This run uses the ASAP7 PDK with modified .lib files. The gates' delay, capacitance and power values were changed, so the results differ from those of the original ASAP7. The other PDK files (.lef, .gds, wire RC) are unchanged.

--- config.mk ---
export PLATFORM = asap7
export DESIGN_NAME = gate_panel
export DESIGN_NICKNAME = d
export VERILOG_FILES = /design/src/rtl/gate_panel_pkg.sv /design/src/rtl/gate_panel_sync_debounce.sv /design/src/rtl/gate_panel.sv
export SDC_FILE = /design/constraint.sdc
export NUM_CORES = 1
export LEC_CHECK = 0
export BC_NLDM_LIB_FILES = /design/modified/asap7sc7p5t_AO_RVT_FF_nldm_211120.lib /design/modified/asap7sc7p5t_INVBUF_RVT_FF_nldm_220122.lib /design/modified/asap7sc7p5t_OA_RVT_FF_nldm_211120.lib /design/modified/asap7sc7p5t_SIMPLE_RVT_FF_nldm_211120.lib /design/modified/asap7sc7p5t_SEQ_RVT_FF_nldm_220123.lib
export BUFFER_PORTS_ARGS = -buffer_cell BUFx2_ASAP7_75t_R
export CORE_MARGIN = 1
export CORE_UTILIZATION = 40
export CORNER = BC
export DETAILED_ROUTE_END_ITERATION = 16
export HOLD_SLACK_MARGIN = 12.0
export MAX_ROUTING_LAYER = M5
export PLACE_DENSITY = 0.57
export SYNTH_ARGS = -nofsm -noshare
export SYNTH_HDL_FRONTEND = slang
export SYNTH_SLANG_ARGS = --single-unit
--- constraint.sdc ---
# times in ps, capacitances in fF
create_clock -name clk_i -period 250 [get_ports clk_i]
set_clock_uncertainty 15 [all_clocks]
set_input_delay 25 -clock clk_i [delete_from_list [all_inputs] [get_ports clk_i]]
set_output_delay 25 -clock clk_i [all_outputs]
set_load 2 [all_outputs]
--- src/rtl/gate_panel_pkg.sv ---
// Shared types and helpers for the gate panel: gate mode encoding and advance order.
// Latency: n/a (types and pure functions only).
// Backpressure: n/a.
//
// Contents:
//   gate_mode_e   - 3-bit gate function code shown on the mode LEDs
//   mode_count_lp - number of reachable gate modes
//   next_mode()   - successor of a mode in the button-advance sequence
package gate_panel_pkg;

    // Encodings 6 and 7 are never produced by next_mode(). If one ever appears
    // (e.g. an upset), it is evaluated as AND and the next advance returns to AND.
    typedef enum logic [2:0] {
        MODE_AND  = 3'd0,
        MODE_OR   = 3'd1,
        MODE_XOR  = 3'd2,
        MODE_NAND = 3'd3,
        MODE_NOR  = 3'd4,
        MODE_XNOR = 3'd5
    } gate_mode_e;

    localparam int mode_count_lp = 6;

    // AND -> OR -> XOR -> NAND -> NOR -> XNOR -> AND. Any out-of-range code
    // recovers to AND.
    function automatic gate_mode_e next_mode(input gate_mode_e mode);
        gate_mode_e nxt;
        case (mode)
            MODE_AND:  nxt = MODE_OR;
            MODE_OR:   nxt = MODE_XOR;
            MODE_XOR:  nxt = MODE_NAND;
            MODE_NAND: nxt = MODE_NOR;
            MODE_NOR:  nxt = MODE_XNOR;
            MODE_XNOR: nxt = MODE_AND;
            default:   nxt = MODE_AND;
        endcase
        return nxt;
    endfunction

endpackage

--- src/rtl/gate_panel_sync_debounce.sv ---
// One-bit synchroniser plus debouncer for a raw board button or switch.
// Latency: a settled input reaches a_o debounce_cycles_p+2 edges after it is first sampled.
// Backpressure: none; free-running, consumes its input every cycle.
//
// Ports:
//   clk_i      - single clock domain
//   reset_i    - synchronous, active-high; clears synchroniser, counter and stable value
//   a_async_i  - raw asynchronous input
//   a_o        - debounced stable value (registered)
module sync_debounce
    import gate_panel_pkg::*;
#(
    parameter int debounce_cycles_p = 16
) (
    input  logic clk_i,
    input  logic reset_i,
    input  logic a_async_i,
    output logic a_o
);

    // Counter only ever needs to reach debounce_cycles_p-1; guard the width so
    // the smallest legal setting (2) still gets a 1-bit counter.
    localparam int cnt_w_lp = (debounce_cycles_p > 2) ? $clog2(debounce_cycles_p) : 1;
    localparam logic [cnt_w_lp-1:0] cnt_last_lp = cnt_w_lp'(debounce_cycles_p - 1);

    logic                meta_r;    // first synchroniser stage, may go metastable
    logic                sync_r;    // second stage, safe to use in logic
    logic                stable_r;  // last accepted (debounced) value
    logic [cnt_w_lp-1:0] cnt_r;     // consecutive edges that sync_r has disagreed with stable_r

    always_ff @(posedge clk_i) begin
        if (reset_i) begin
            meta_r   <= 1'b0;
            sync_r   <= 1'b0;
            stable_r <= 1'b0;
            cnt_r    <= '0;
        end else begin
            meta_r <= a_async_i;
            sync_r <= meta_r;

            if (sync_r != stable_r) begin
                // The disagreement must persist for debounce_cycles_p edges in a
                // row; the last of those edges accepts the new value.
                if (cnt_r == cnt_last_lp) begin
                    stable_r <= sync_r;
                    cnt_r    <= '0;
                end else begin
                    cnt_r <= cnt_r + 1'b1;
                end
            end else begin
                // Any agreement restarts the run, so short glitches are dropped.
                cnt_r <= '0;
            end
        end
    end

    assign a_o = stable_r;

endmodule

--- src/rtl/gate_panel.sv ---
// N-input logic-gate panel with a button-selected gate function driving an LED.
// Latency: settled input -> result_o in debounce_cycles_p+3 edges; mode press -> mode_o in debounce_cycles_p+3.
// Backpressure: none; every input is sampled each cycle and outputs are plain registers.
//
// Ports:
//   clk_i         - single clock domain
//   reset_i       - synchronous, active-high reset
//   in_async_i    - width_p raw gate inputs (asynchronous, bouncy)
//   mode_async_i  - raw mode-advance button, active-high (asynchronous, bouncy)
//   result_o      - registered gate function over all debounced inputs
//   mode_o        - current gate mode, gate_mode_e encoding
module gate_panel
    import gate_panel_pkg::*;
#(
    parameter int width_p           = 2,   // legal 2..8
    parameter int debounce_cycles_p = 16   // legal 2..2**24
) (
    input  logic               clk_i,
    input  logic               reset_i,
    input  logic [width_p-1:0] in_async_i,
    input  logic               mode_async_i,
    output logic               result_o,
    output logic [2:0]         mode_o
);

    logic [width_p-1:0] in_stable;    // debounced gate inputs
    logic               mode_stable;  // debounced mode button
    logic               mode_prev_r;  // mode_stable one edge ago, for edge detection
    gate_mode_e         mode_r;
    logic               result_r;
    logic               gate_val;
    logic               mode_rise;

    // One synchroniser/debouncer per gate input.
    for (genvar i = 0; i < width_p; i++) begin : g_in_db
        sync_debounce #(
            .debounce_cycles_p (debounce_cycles_p)
        ) u_in_db (
            .clk_i     (clk_i),
            .reset_i   (reset_i),
            .a_async_i (in_async_i[i]),
            .a_o       (in_stable[i])
        );
    end

    // The mode button gets the same treatment so one press is one clean edge.
    sync_debounce #(
        .debounce_cycles_p (debounce_cycles_p)
    ) u_mode_db (
        .clk_i     (clk_i),
        .reset_i   (reset_i),
        .a_async_i (mode_async_i),
        .a_o       (mode_stable)
    );

    // Only the press (0->1) advances; holding or releasing does nothing.
    assign mode_rise = mode_stable & ~mode_prev_r;

    // Gate function over the stable inputs under the current mode. Unreachable
    // codes fall back to AND.
    always_comb begin
        gate_val = &in_stable;
        case (mode_r)
            MODE_AND:  gate_val =  (&in_stable);
            MODE_OR:   gate_val =  (|in_stable);
            MODE_XOR:  gate_val =  (^in_stable);
            MODE_NAND: gate_val = ~(&in_stable);
            MODE_NOR:  gate_val = ~(|in_stable);
            MODE_XNOR: gate_val = ~(^in_stable);
            default:   gate_val =  (&in_stable);
        endcase
    end

    // Mode and result are updated together from the same pre-edge values, so an
    // input change and a mode advance landing on one edge are both kept: the
    // following edge computes the new inputs under the new mode.
    always_ff @(posedge clk_i) begin
        if (reset_i) begin
            mode_prev_r <= 1'b0;
            mode_r      <= MODE_AND;
            result_r    <= 1'b0;
        end else begin
            mode_prev_r <= mode_stable;
            if (mode_rise) begin
                mode_r <= next_mode(mode_r);
            end
            result_r <= gate_val;
        end
    end

    assign result_o = result_r;
    assign mode_o   = mode_r;

endmodule

--- asap7_excerpts/config.mk ---
# Excerpt of asap7/config.mk
# The design's config.mk overrides what is set with ?=.
export DONT_USE_CELLS          = *x1p*_ASAP7* *xp*_ASAP7*
export DONT_USE_CELLS          += SDF* ICG*
export IO_PLACER_H             ?= M4
export IO_PLACER_V             ?= M5
export PLACE_DENSITY ?= 0.60
export MIN_ROUTING_LAYER       ?= M2
export MIN_CLK_ROUTING_LAYER   ?= M4
export MAX_ROUTING_LAYER       ?= M7
--- asap7_excerpts/tech.lef ---
# Excerpt of asap7/lef/asap7_tech_1x_201209.lef
LAYER M1
  TYPE ROUTING ;
  DIRECTION VERTICAL ;
  PITCH 0.036 ;
  WIDTH 0.018 ;
END M1
LAYER M2
  TYPE ROUTING ;
  DIRECTION HORIZONTAL ;
  WIDTH 0.018 ;
  PITCH 0.045 0.036 ;
END M2
LAYER M3
  TYPE ROUTING ;
  DIRECTION VERTICAL ;
  PITCH 0.036 ;
  WIDTH 0.018 ;
END M3
LAYER M4
  TYPE ROUTING ;
  DIRECTION HORIZONTAL ;
  PITCH 0.048 ;
  WIDTH 0.024 ;
END M4
LAYER M5
  TYPE ROUTING ;
  DIRECTION VERTICAL ;
  PITCH 0.048 ;
  WIDTH 0.024 ;
END M5
LAYER M6
  TYPE ROUTING ;
  DIRECTION HORIZONTAL ;
  PITCH 0.064 ;
  WIDTH 0.032 ;
END M6
LAYER M7
  TYPE ROUTING ;
  DIRECTION VERTICAL ;
  PITCH 0.064 ;
  WIDTH 0.032 ;
  TYPE ROUTING ;
  DIRECTION VERTICAL ;
END M7
# Excerpt of asap7/lef/asap7sc7p5t_28_R_1x_220121a.lef
SITE asap7sc7p5t
  CLASS CORE ;
  SIZE 0.054 BY 0.270 ;
END asap7sc7p5t
--- asap7_excerpts/setRC.tcl ---
# Excerpt of asap7/setRC.tcl
# kohm/um and fF/um, for estimates until the routed wires are extracted.
set_layer_rc -layer M2 -resistance 4.62311E-02 -capacitance 1.84542E-01
set_layer_rc -layer M3 -resistance 3.63251E-02 -capacitance 1.53955E-01
set_layer_rc -layer M4 -resistance 2.03083E-02 -capacitance 1.89434E-01
set_layer_rc -layer M5 -resistance 1.93005E-02 -capacitance 1.71593E-01
set_layer_rc -layer M6 -resistance 1.18619E-02 -capacitance 1.76146E-01
set_layer_rc -layer M7 -resistance 1.25311E-02 -capacitance 1.47030E-01
set_wire_rc -signal -resistance 3.23151E-02 -capacitance 1.73323E-01
set_wire_rc -clock -resistance 5.13971E-02 -capacitance 1.44549E-01
--- asap7_excerpts/modified/cells.lib ---
/* modified .lib (not the original values) */
/* Excerpt of the modified library that the flow read. It holds, for a selection of cell families,
   the type with the most instances after synthesis (run 1). Some cells of the worst setup path
   after layout (run 1) are included. Some of that path's arcs have their delay table, with only the
   index points near the path's slews and loads. The other tables are samples, cut to their first
   index points. All files have the units and conditions of the first. Everything else is left out.
   */
/* /design/modified/asap7sc7p5t_AO_RVT_FF_nldm_211120.lib (modified) */
library (asap7sc7p5t_AO_RVT_FF_nldm_211120) {
  delay_model : table_lookup;
  capacitive_load_unit (1,ff);
  leakage_power_unit : "1pW";
  time_unit : "1ps";
  voltage_unit : "1V";
  nom_voltage : 0.77;
  lu_table_template (delay_template_7x7_x1) {
    variable_1 : input_net_transition;
    variable_2 : total_output_net_capacitance;
  }
  cell (AO21x1_ASAP7_75t_R) {
    area : 0.08748;
    leakage_power () {
      value : 127.944;
    }
    pin (Y) {
      direction : output;
      function : "(A1 * A2) + (B)";
      timing () {
        related_pin : "A1";
        timing_sense : positive_unate;
        timing_type : combinational;
        cell_rise (delay_template_7x7_x1) {
          index_1 ("5, 10");
          index_2 ("0.72, 1.44");
          values ( \
            "11.5672, 13.7011", \
            "12.3908, 14.5282" \
          );
        }
      }
    }
    pin (A1) {
      direction : input;
      capacitance : 0.843211;
    }
    pin (A2) {
      direction : input;
      capacitance : 0.862475;
    }
    pin (B) {
      direction : input;
      capacitance : 0.86287;
    }
  }
}
/* /design/modified/asap7sc7p5t_INVBUF_RVT_FF_nldm_220122.lib (modified) */
library (asap7sc7p5t_INVBUF_RVT_FF_nldm_211120) {
  lu_table_template (delay_template_7x7_x1) {
    variable_1 : input_net_transition;
    variable_2 : total_output_net_capacitance;
  }
  cell (BUFx2_ASAP7_75t_R) {
    area : 0.0729;
    pin (Y) {
      direction : output;
      function : "A";
      timing () {
        related_pin : "A";
        timing_sense : positive_unate;
        timing_type : combinational;
        cell_fall (delay_template_7x7_x1) {
          index_1 ("5, 10, 20");
          index_2 ("1.44, 2.88");
          values ( \
            "8.84077, 10.2996", \
            "9.92178, 11.3818", \
            "11.9847, 13.4504" \
          );
        }
      }
    }
    pin (A) {
      direction : input;
      capacitance : 0.744384;
    }
  }
  cell (BUFx6f_ASAP7_75t_R) {
    area : 0.1458;
    leakage_power () {
      value : 360.083;
    }
    pin (Y) {
      direction : output;
      function : "A";
    }
    pin (A) {
      direction : input;
      capacitance : 1.71978;
    }
  }
  cell (INVx1_ASAP7_75t_R) {
    area : 0.04374;
    leakage_power () {
      value : 32.29;
    }
    pin (Y) {
      direction : output;
      function : "!A";
    }
    pin (A) {
      direction : input;
      capacitance : 0.765762;
    }
  }
  cell (INVx8_ASAP7_75t_R) {
    area : 0.1458;
    pin (Y) {
      direction : output;
      function : "!A";
      timing () {
        related_pin : "A";
        timing_sense : negative_unate;
        timing_type : combinational;
        cell_fall (delay_template_7x7_x1) {
          index_1 ("40, 80, 160");
          index_2 ("5.76, 11.52");
          values ( \
            "8.3854, 11.8879", \
            "10.3566, 14.9575", \
            "12.424, 18.517" \
          );
        }
      }
    }
    pin (A) {
      direction : input;
      capacitance : 5.73596;
    }
  }
}
/* /design/modified/asap7sc7p5t_OA_RVT_FF_nldm_211120.lib (modified) */
library (asap7sc7p5t_OA_RVT_FF_nldm_211120) {
  lu_table_template (delay_template_7x7_x1) {
    variable_1 : input_net_transition;
    variable_2 : total_output_net_capacitance;
  }
  cell (OA211x2_ASAP7_75t_R) {
    area : 0.11664;
    leakage_power () {
      value : 151.621;
    }
    pin (Y) {
      direction : output;
      function : "(A1 * B * C) + (A2 * B * C)";
      timing () {
        related_pin : "A1";
        timing_sense : positive_unate;
        timing_type : combinational;
        cell_rise (delay_template_7x7_x1) {
          index_1 ("5, 10, 20");
          index_2 ("1.44, 2.88");
          values ( \
            "14.1321, 16.2378", \
            "15.1685, 17.2043", \
            "17.1638, 19.2491" \
          );
        }
      }
    }
    pin (A1) {
      direction : input;
      capacitance : 0.643988;
    }
    pin (A2) {
      direction : input;
      capacitance : 0.678799;
    }
    pin (B) {
      direction : input;
      capacitance : 0.52005;
    }
    pin (C) {
      direction : input;
      capacitance : 0.532241;
    }
  }
}
/* /design/modified/asap7sc7p5t_SIMPLE_RVT_FF_nldm_211120.lib (modified) */
library (asap7sc7p5t_SIMPLE_RVT_FF_nldm_250407) {
  lu_table_template (delay_template_7x7) {
    variable_1 : input_net_transition;
    variable_2 : total_output_net_capacitance;
  }
  power_lut_template (power_template_7x7) {
    variable_1 : input_transition_time;
    variable_2 : total_output_net_capacitance;
  }
  cell (AND3x1_ASAP7_75t_R) {
    area : 0.08748;
    cell_leakage_power : 68.9961;
    leakage_power () {
      value : 68.9961;
    }
    pin (Y) {
      direction : output;
      function : "(A * B * C)";
      timing () {
        related_pin : "A";
        timing_sense : positive_unate;
        timing_type : combinational;
        cell_rise (delay_template_7x7) {
          index_1 ("5, 10");
          index_2 ("0.72, 1.44, 2.88");
          values ( \
            "13.9499, 16.2171, 20.0886", \
            "15.062, 17.3167, 21.1821" \
          );
        }
      }
      internal_power () {
        related_pin : "C";
        rise_power (power_template_7x7) {
          index_1 ("5, 10");
          index_2 ("0.72, 1.44");
          values ( \
            "0.224517, 0.230615", \
            "0.217897, 0.223929" \
          );
        }
      }
    }
    pin (A) {
      direction : input;
      capacitance : 0.783986;
    }
    pin (B) {
      direction : input;
      capacitance : 0.734936;
    }
    pin (C) {
      direction : input;
      capacitance : 0.7745;
    }
  }
  cell (MAJx2_ASAP7_75t_R) {
    area : 0.13122;
    cell_leakage_power : 180.041;
    leakage_power () {
      value : 180.041;
    }
    pin (Y) {
      direction : output;
      function : "(A * B) + (A * C) + (B * C)";
      timing () {
        related_pin : "A";
        timing_sense : positive_unate;
        timing_type : combinational;
        cell_rise (delay_template_7x7) {
          index_1 ("5, 10, 20");
          index_2 ("1.44, 2.88");
          values ( \
            "15.2387, 17.5963", \
            "16.5631, 18.9171", \
            "19.183, 21.53" \
          );
        }
      }
    }
    pin (A) {
      direction : input;
      capacitance : 0.66669;
    }
    pin (B) {
      direction : input;
      capacitance : 1.26321;
    }
    pin (C) {
      direction : input;
      capacitance : 1.08783;
    }
  }
  cell (NAND2x1_ASAP7_75t_R) {
    area : 0.08748;
    cell_leakage_power : 127.79;
    leakage_power () {
      value : 127.79;
    }
    pin (Y) {
      direction : output;
      function : "(!A) + (!B)";
      timing () {
        related_pin : "A";
        timing_sense : negative_unate;
        timing_type : combinational;
        cell_rise (delay_template_7x7) {
          index_1 ("5, 10");
          index_2 ("0.72, 1.44");
          values ( \
            "5.73866, 7.22033", \
            "6.95155, 8.44207" \
          );
        }
      }
    }
    pin (A) {
      direction : input;
      capacitance : 1.19767;
    }
    pin (B) {
      direction : input;
      capacitance : 1.19941;
    }
  }
  cell (NOR2x1_ASAP7_75t_R) {
    area : 0.08748;
    cell_leakage_power : 87.6172;
    leakage_power () {
      value : 87.6172;
    }
    pin (Y) {
      direction : output;
      function : "(!A * !B)";
      timing () {
        related_pin : "A";
        timing_sense : negative_unate;
        timing_type : combinational;
        cell_rise (delay_template_7x7) {
          index_1 ("5, 10");
          index_2 ("0.72, 1.44, 2.88");
          values ( \
            "5.4229, 6.93272, 9.88574", \
            "6.39697, 7.95498, 10.9228" \
          );
        }
      }
    }
    pin (A) {
      direction : input;
      capacitance : 1.51432;
    }
    pin (B) {
      direction : input;
      capacitance : 1.53482;
    }
  }
  cell (OR2x2_ASAP7_75t_R) {
    area : 0.08748;
    cell_leakage_power : 117.479;
    leakage_power () {
      value : 117.479;
    }
    pin (Y) {
      direction : output;
      function : "(A) + (B)";
      timing () {
        related_pin : "A";
        timing_sense : positive_unate;
        timing_type : combinational;
        cell_rise (delay_template_7x7) {
          index_1 ("5, 10, 20");
          index_2 ("1.44, 2.88, 5.76");
          values ( \
            "8.42738, 9.81701, 12.2667", \
            "9.3482, 10.7342, 13.1885", \
            "11.0837, 12.4696, 14.9174" \
          );
        }
      }
    }
    pin (A) {
      direction : input;
      capacitance : 0.608566;
    }
    pin (B) {
      direction : input;
      capacitance : 0.606365;
    }
  }
  cell (XOR2x2_ASAP7_75t_R) {
    area : 0.16038;
    cell_leakage_power : 176.646;
    leakage_power () {
      value : 176.646;
    }
    pin (Y) {
      direction : output;
      function : "(A * !B) + (!A * B)";
      timing () {
        related_pin : "A";
        timing_sense : non_unate;
        timing_type : combinational;
        cell_rise (delay_template_7x7) {
          index_1 ("5, 10");
          index_2 ("1.44, 2.88");
          values ( \
            "12.6743, 14.0928", \
            "13.4794, 14.9001" \
          );
        }
      }
      internal_power () {
        related_pin : "B";
        rise_power (power_template_7x7) {
          index_1 ("5, 10, 20");
          index_2 ("1.44, 2.88, 5.76");
          values ( \
            "1.44397, 1.45905, 1.48393", \
            "1.4303, 1.44843, 1.46812", \
            "1.42255, 1.43956, 1.46161" \
          );
        }
      }
    }
    pin (A) {
      direction : input;
      capacitance : 1.1452;
    }
    pin (B) {
      direction : input;
      capacitance : 1.244;
    }
  }
}
/* /design/modified/asap7sc7p5t_SEQ_RVT_FF_nldm_220123.lib (modified) */
library (asap7sc7p5t_SEQ_RVT_FF_nldm_220123) {
  lu_table_template (delay_template_7x7) {
    variable_1 : input_net_transition;
    variable_2 : total_output_net_capacitance;
  }
  power_lut_template (passive_power_template_7x1) {
    variable_1 : input_transition_time;
  }
  cell (DFFHQNx1_ASAP7_75t_R) {
    area : 0.2916;
    leakage_power () {
      value : 224.54;
    }
    pin (QN) {
      direction : output;
      function : "IQN";
      timing () {
        related_pin : "CLK";
        timing_sense : non_unate;
        timing_type : rising_edge;
        cell_rise (delay_template_7x7) {
          index_1 ("20, 40, 80");
          index_2 ("11.52, 23.04, 46.08");
          values ( \
            "56.6792, 80.6985, 128.333", \
            "59.6091, 83.6318, 131.258", \
            "63.4137, 87.4459, 135.072" \
          );
        }
      }
    }
    pin (CLK) {
      direction : input;
      capacitance : 0.615972;
      internal_power () {
        when : "(!D * !QN)";
        fall_power (passive_power_template_7x1) {
          index_1 ("5, 10, 20");
          values ( \
            "0.459861, 0.456149, 0.452845" \
          );
        }
      }
    }
    pin (D) {
      direction : input;
      capacitance : 0.733193;
    }
    ff (IQN,IQNN) {
      clocked_on : "CLK";
      next_state : "!D";
    }
  }
}
Results with the modified .lib:
### Cells and area after synthesis (run 1), for the excerpt's cell types

Instances and area:

| library cell | count | area of all instances (µm²) |
|---|---|---|
| DFFHQNx1 | 26 | 7.582 |
| AND3x1 | 15 | 1.312 |
| NAND2x1 | 7 | 0.612 |
| XOR2x2 | 6 | 0.962 |
| INVx1 | 6 | 0.262 |
| OA211x2 | 5 | 0.583 |
| AO21x1 | 5 | 0.437 |
| NOR2x1 | 4 | 0.350 |
| OR2x2 | 4 | 0.350 |
| BUFx6f | 2 | 0.292 |
| INVx8 | 1 | 0.146 |
| MAJx2 | 1 | 0.131 |
| BUFx2 | 1 | 0.073 |
| types not in the excerpt (12) | 27 | 2.610 |
| total | 110 | 15.703 |

### Slew, load and delay along the final worst setup path (run 1)

Loads are pin plus wire capacitance. Wire resistance can move a delay away from a plain table lookup.

| launch | value |
|---|---|
| path type | register to output |
| clock arrival at the launching flip-flop | 26.7 ps |

Arcs:

| library cell | timing arc | edge in and out | wire delay to the input (ps) | input transition (ps) | load (fF) | cell delay (ps) | arrival at the output (ps) |
|---|---|---|---|---|---|---|---|
| DFFHQNx1 | CLK->QN | rise->rise | 0.0 | 24.9 | 12.64 | 59.1 | 85.8 |
| INVx8 | A->Y | rise->fall | 0.8 | 66.4 | 3.33 | 7.9 | 94.5 |
| BUFx2 | A->Y | fall->fall | 0.1 | 11.4 | 2.10 | 10.8 | 105.4 |

| at the end point | value |
|---|---|
| arrival time | 105.6 ps |
| required time | 210.0 ps |
| slack | 104.4 ps |

Results with the modified .lib:
==> reports/results.ini, run 1 <==
[drt]
first_iter_violations=8
wl_per_cell_um=1.12
drt-total-wl_um=196
drtPass1Iterations=2
viasPerCell=5.14
ant_nets=0
dr_total_vias=899
drc_errors=0

[setup_path]
critPathRequiredTime_ps=210
worstPathArrival_ps=106
worstPathCellList=INVx8 > BUFx2
cpMaxStageDelayCell=DFFHQNx1
critical_path.max_stage_delay_ps=59
path_max_fanout=8
worstSetupEndpointType=output port
start_kind=flip-flop
path_class=flip-flop to output port

[logic_synthesis]
synth_cells=110
synth-seq-cells=26
yosys.area.top_type=DFFHQNx1
yosysWarnings=1
avgSynthCellArea_um2=0.143
synth-seq-area-share=0.483
synth_area_um2=15.7
synth_top_area_share=0.483
synth_common_cells=DFFHQNx1, AND3x1, AND2x2
synth.most_common_cell=DFFHQNx1
async_reset_ff_frac=0
synth_ff_type=DFFHQNx1
yosysUniqueCellTypes=25
synth_nets=115
yosys-top-cells-area=DFFHQNx1, AND3x1, XOR2x2

[placement]
dpl-instance-area_um2=17.0
gp_congestion=0.508
numPortBuffers=8
pre_cts_slack_ps=96.6
dp_hpwl_um=135

[die]
initial_core_util=0.426
fp.dieW_um=8.27
die_area_um2=68.3
die_h_um=8.27
core_um2=36.9
floorplan.rows=22
ios=9

[cts]
clock-sinks=26
clock_latency_ps=25
cts_tree=built
postCtsHoldBufs=14
root_buffer=BUFx2
cts_setup_buffers=0
numCtsBuffers=3
cts-resized-gates=0
clk_pin_slew_ps=25
htree_levels=1
clock_path_buffers=2

[global_route]
grt_pass1_vias=900
grt_max_degree=21
grt_overflow=0
grtUsageTotal=0.0543
grt_pass1_wl_um=359

[timing]
fin_crit_ps=146
period_share=0.582
rsz0062_at_grt=false
max_freq_mhz=6870
setup_ws_ps=104
slew-limit-headroom=0.706
fin_tns_setup_ps=0
hold_violations=0
slew_viol_final=0
setup_violations=0
worst_slew_pin_slew_ps=94.0

[worst_hold_path]
hold_path.class=flip-flop to flip-flop

[power_and_ir_drop]
vdd_drop_max_mv=2.81
p_leak_nw=15.7
p_per_area_nw_per_um2=10300

[layout]
multiInputGateArea_um2=6.93
drive_gt1_frac=0.450
design_area_um2=18.4
nets=137
areaGrowthSynthToFinish_pct=17.3
register_area_um2=7.58
diodes=0
fill_cells=196

[run]
maxCapViolCount=0

[outcome]
outcome=finished clean

-- cells by family after synthesis --
kind of cell               Yosys count  share of synthesized area
buffers and inverters               15                     0.0761
and+or+nand+nor                     43                      0.240
AOI/OAI and AO/OA                   19                      0.132
adders and majority gates            1                    0.00836
DFF                                 26                      0.483
xor gates and xnor gates             6                     0.0613
-- registers in the layout, indices dropped and copies added (netlist names), 2 cells and up --
name,flops
g_in_db.u_in_db.cnt_r,8
mode_o,3
g_in_db.u_in_db.sync_r,2
g_in_db.u_in_db.a_o,2
u_mode_db.cnt_r,4
g_in_db.u_in_db.meta_r,2
-- critical path: cells and delay by family (launching register included) --
family                 cells  cell delay, ps
flip-flops                 1              59
buffers and inverters      2              19
-- per-stage QoR --
step,power (mW),hold slack [ps],std cells,util
2_1_floorplan,0.114,11.8,110,-
3_3_place_gp,0.114,12.6,157,0.461
3_5_place_dp,0.114,12.3,157,0.461
4_1_cts,0.191,12.6,175,0.499
5_1_grt,0.195,13.3,175,0.499
6_report,0.189,12.6,175,0.499
-- path summary, 6_finish.rpt --
path	from	cells after the start	to	slack, ps
worst max-delay path	mode_o[1]	2	mode_o[1]	104
worst min-delay path	g_in_db[1].u_in_db.meta_r	1	g_in_db[1].u_in_db.sync_r	13
worst max register to register	mode_o[1]	4	result_o	106
worst min register to register	g_in_db[1].u_in_db.meta_r	1	g_in_db[1].u_in_db.sync_r	13
-- layer usage --
metal | global-route usage | up-vias | part of all wire | wire length (µm)
M1 | - | 403 | - | -
M2 | 0.0860 | 473 | 0.44 | 87
M3 | 0.0838 | 16 | 0.47 | 93
M4 | 0.0141 | 7 | 0.041 | 8
M5 | 0.0193 | 0 | 0.031 | 6
M6 | - | 0 | 0 | 0
M7 | - | - | 0 | 0
-- where the power goes --
| group | internal (mW) | switching, mW |
|---|---|---|
| Sequential | 0.0992 | 0.00198 |
| Combinational | 0.00613 | 0.00657 |
| Clock | 0.0211 | 0.0540 |
-- cells in the final DEF, fill, tap and decap left out, types with 2 or more instances in the layout --
| master | n |
|---|---|
| AND2x2 | 9 |
| AND3x1 | 15 |
| AO21x1 | 5 |
| BUFx2 | 25 |
| DFFHQNx1 | 26 |
| INVx1 | 6 |
| INVx2 | 2 |
| NAND2x1 | 7 |
| NOR2x1 | 4 |
| OA211x2 | 5 |
| OA21x2 | 2 |
| OAI21x1 | 3 |
| OR2x2 | 4 |
| OR3x1 | 4 |
| XOR2x2 | 6 |
-- area by class of cell --
cell class / instances / area share
sequential: 26 / 0.412
multi-input combinational: 69 / 0.376
inverter: 10 / 0.0340
tap: 44 / 0.0697
timing repair buffer: 22 / 0.0871
clock buffer: 4 / 0.0214
Note: power is estimated with default switching activity, not from simulation.
==> run 2, diff against run 1 <==
==> constraint.sdc (replaced) <==
# times in ps, capacitances in fF
create_clock -name clk_i -period 140 [get_ports clk_i]
set_clock_uncertainty 15 [all_clocks]
set_input_delay 14 -clock clk_i [delete_from_list [all_inputs] [get_ports clk_i]]
set_output_delay 14 -clock clk_i [all_outputs]
set_load 2 [all_outputs]
Results with the modified .lib:
==> reports/results.ini, run 2 (synthesis gave the netlist of run 1 again) <==
[layout]
areaGrowthSynthToFinish_pct=23.9
largest_register_ffs=8
stdcell_count=188
top_register=g_in_db.u_in_db.cnt_r
fin_util=0.527
nets=150
most-common-layout-cells=BUFx2, DFFHQNx1, AND3x1
layout_commonest_cell=BUFx2
diodes=0
drive_gt1_frac=0.500

[global_route]
grtUsageTotal=0.0581
grt_pass1_vias=975
grt_max_degree=15
grt_pass1_wl_um=383
grt_overflow=0

[cts]
htree_levels=1
clock_path_buffers=2
cts-resized-gates=0
numCtsBuffers=3
cts_tree=built
clock_latency_ps=25
clk_pin_slew_ps=24
root_buffer=BUFx2
clock-sinks=26

[die]
floorplan.rows=22
ios=9
fp.dieW_um=8.27
die_area_um2=68.3
die_h_um=8.27
initial_core_util=0.426
core_um2=36.9

[worst_hold_path]
min_to=g_in_db[0].u_in_db.sync_r
whs_path_depth=1
hold_path.class=flip-flop to flip-flop
holdCritStartpoint=g_in_db[0].u_in_db.meta_r

[setup_path]
path_class=flip-flop to output port
reg2regPathDepth=5
worstSetupEndpointType=output port
worstPathArrival_ps=96
critPathRequiredTime_ps=111
reg2reg_to=result_o
start_kind=flip-flop
path_max_fanout=6
r2r_setup_slack_ps=18
reg2reg_from=mode_o[1]

[run]
maxCapViolCount=0

[power_and_ir_drop]
vdd_drop_max_mv=5.58
p_leak_nw=17.2
p_per_area_nw_per_um2=17600

[drt]
dr_total_vias=971
viasPerCell=5.16
drt-total-wl_um=220
drtPass1Iterations=3
ant_nets=0
drc_errors=0
first_iter_violations=19
wl_per_cell_um=1.17

[timing]
worst_slew_pin_slew_ps=29.8
max_freq_mhz=8010
period_share=0.892
slew_viol_final=0
rsz0062_at_grt=false
slew-limit-headroom=0.907
hold_violations=0
setup_ws_ps=15.1
fin_crit_ps=125
fin_tns_setup_ps=0
setup_violations=0

[placement]
gp_congestion=0.516
dp_hpwl_um=150
pre_cts_slack_ps=14.3
numPortBuffers=8
dp_cells=163

[outcome]
outcome=finished clean

## run 2: cell types whose count changed in the layout (fill, tap and decap cells not counted)
cell   change
BUFx2      +7
BUFx3      +6
## run 2: critical path, stage by stage (launching register included)
cell      delay [ps]
DFFHQNx1          41
INVx2             16
BUFx2             12
## run 2: worst max path at each step
| stage | start | cells after the start | end | slack [ps] |
|---|---|---|---|---|
| floorplan | mode_o[0] | 4 | result_o | 8 |
| global placement | mode_o[1] | 5 | result_o | 16 |
| detailed placement | mode_o[1] | 5 | result_o | 14 |
| CTS | mode_o[2] | 2 | mode_o[2] | 15 |
| global route | mode_o[2] | 2 | mode_o[2] | 11 |
| finish | mode_o[2] | 2 | mode_o[2] | 15 |
## run 2: layer usage
layer / global-route usage / up-vias / wire (µm)
M4: 0.0172 / 9 / 10
M3: 0.0913 / 24 / 113
M6: - / 0 / 0
M7: - / - / 0
M1: - / 429 / -
M2: 0.0875 / 509 / 88
M5: 0.0213 / 0 / 7
## run 2: power by group
group	internal (mW)	switching [mW]	leakage [nW]
clock	0.0376	0.0959	0.390
combinational	0.0140	0.0138	10.4
sequential	0.177	0.00354	6.35
total	0.229	0.113	17.2
## run 2: timing repair
item	4_1_cts	5_1_grt
hold endpoints to repair	17	0
hold buffers	21	0
setup buffers	0	0
## run 2: metrics by stage
step | total power, mW | cell area, µm² | hold slack (ps)
global route | 0.353 | 19.4 | 13.3
floorplan | 0.203 | 15.7 | 1.67
CTS | 0.344 | 19.4 | 12.6
detailed placement | 0.206 | 17.5 | 8.76
global placement | 0.205 | 17.5 | 8.39
finish | 0.342 | 19.4 | 12.5
## run 2: final cells by class
class	count	area, µm²
inverters	10	0.627
flip-flops and latches	26	7.58
fillers	196	17.4
clock buffers	4	0.394
well taps	44	1.28
repair buffers	35	2.64
multi-input cells	69	6.93
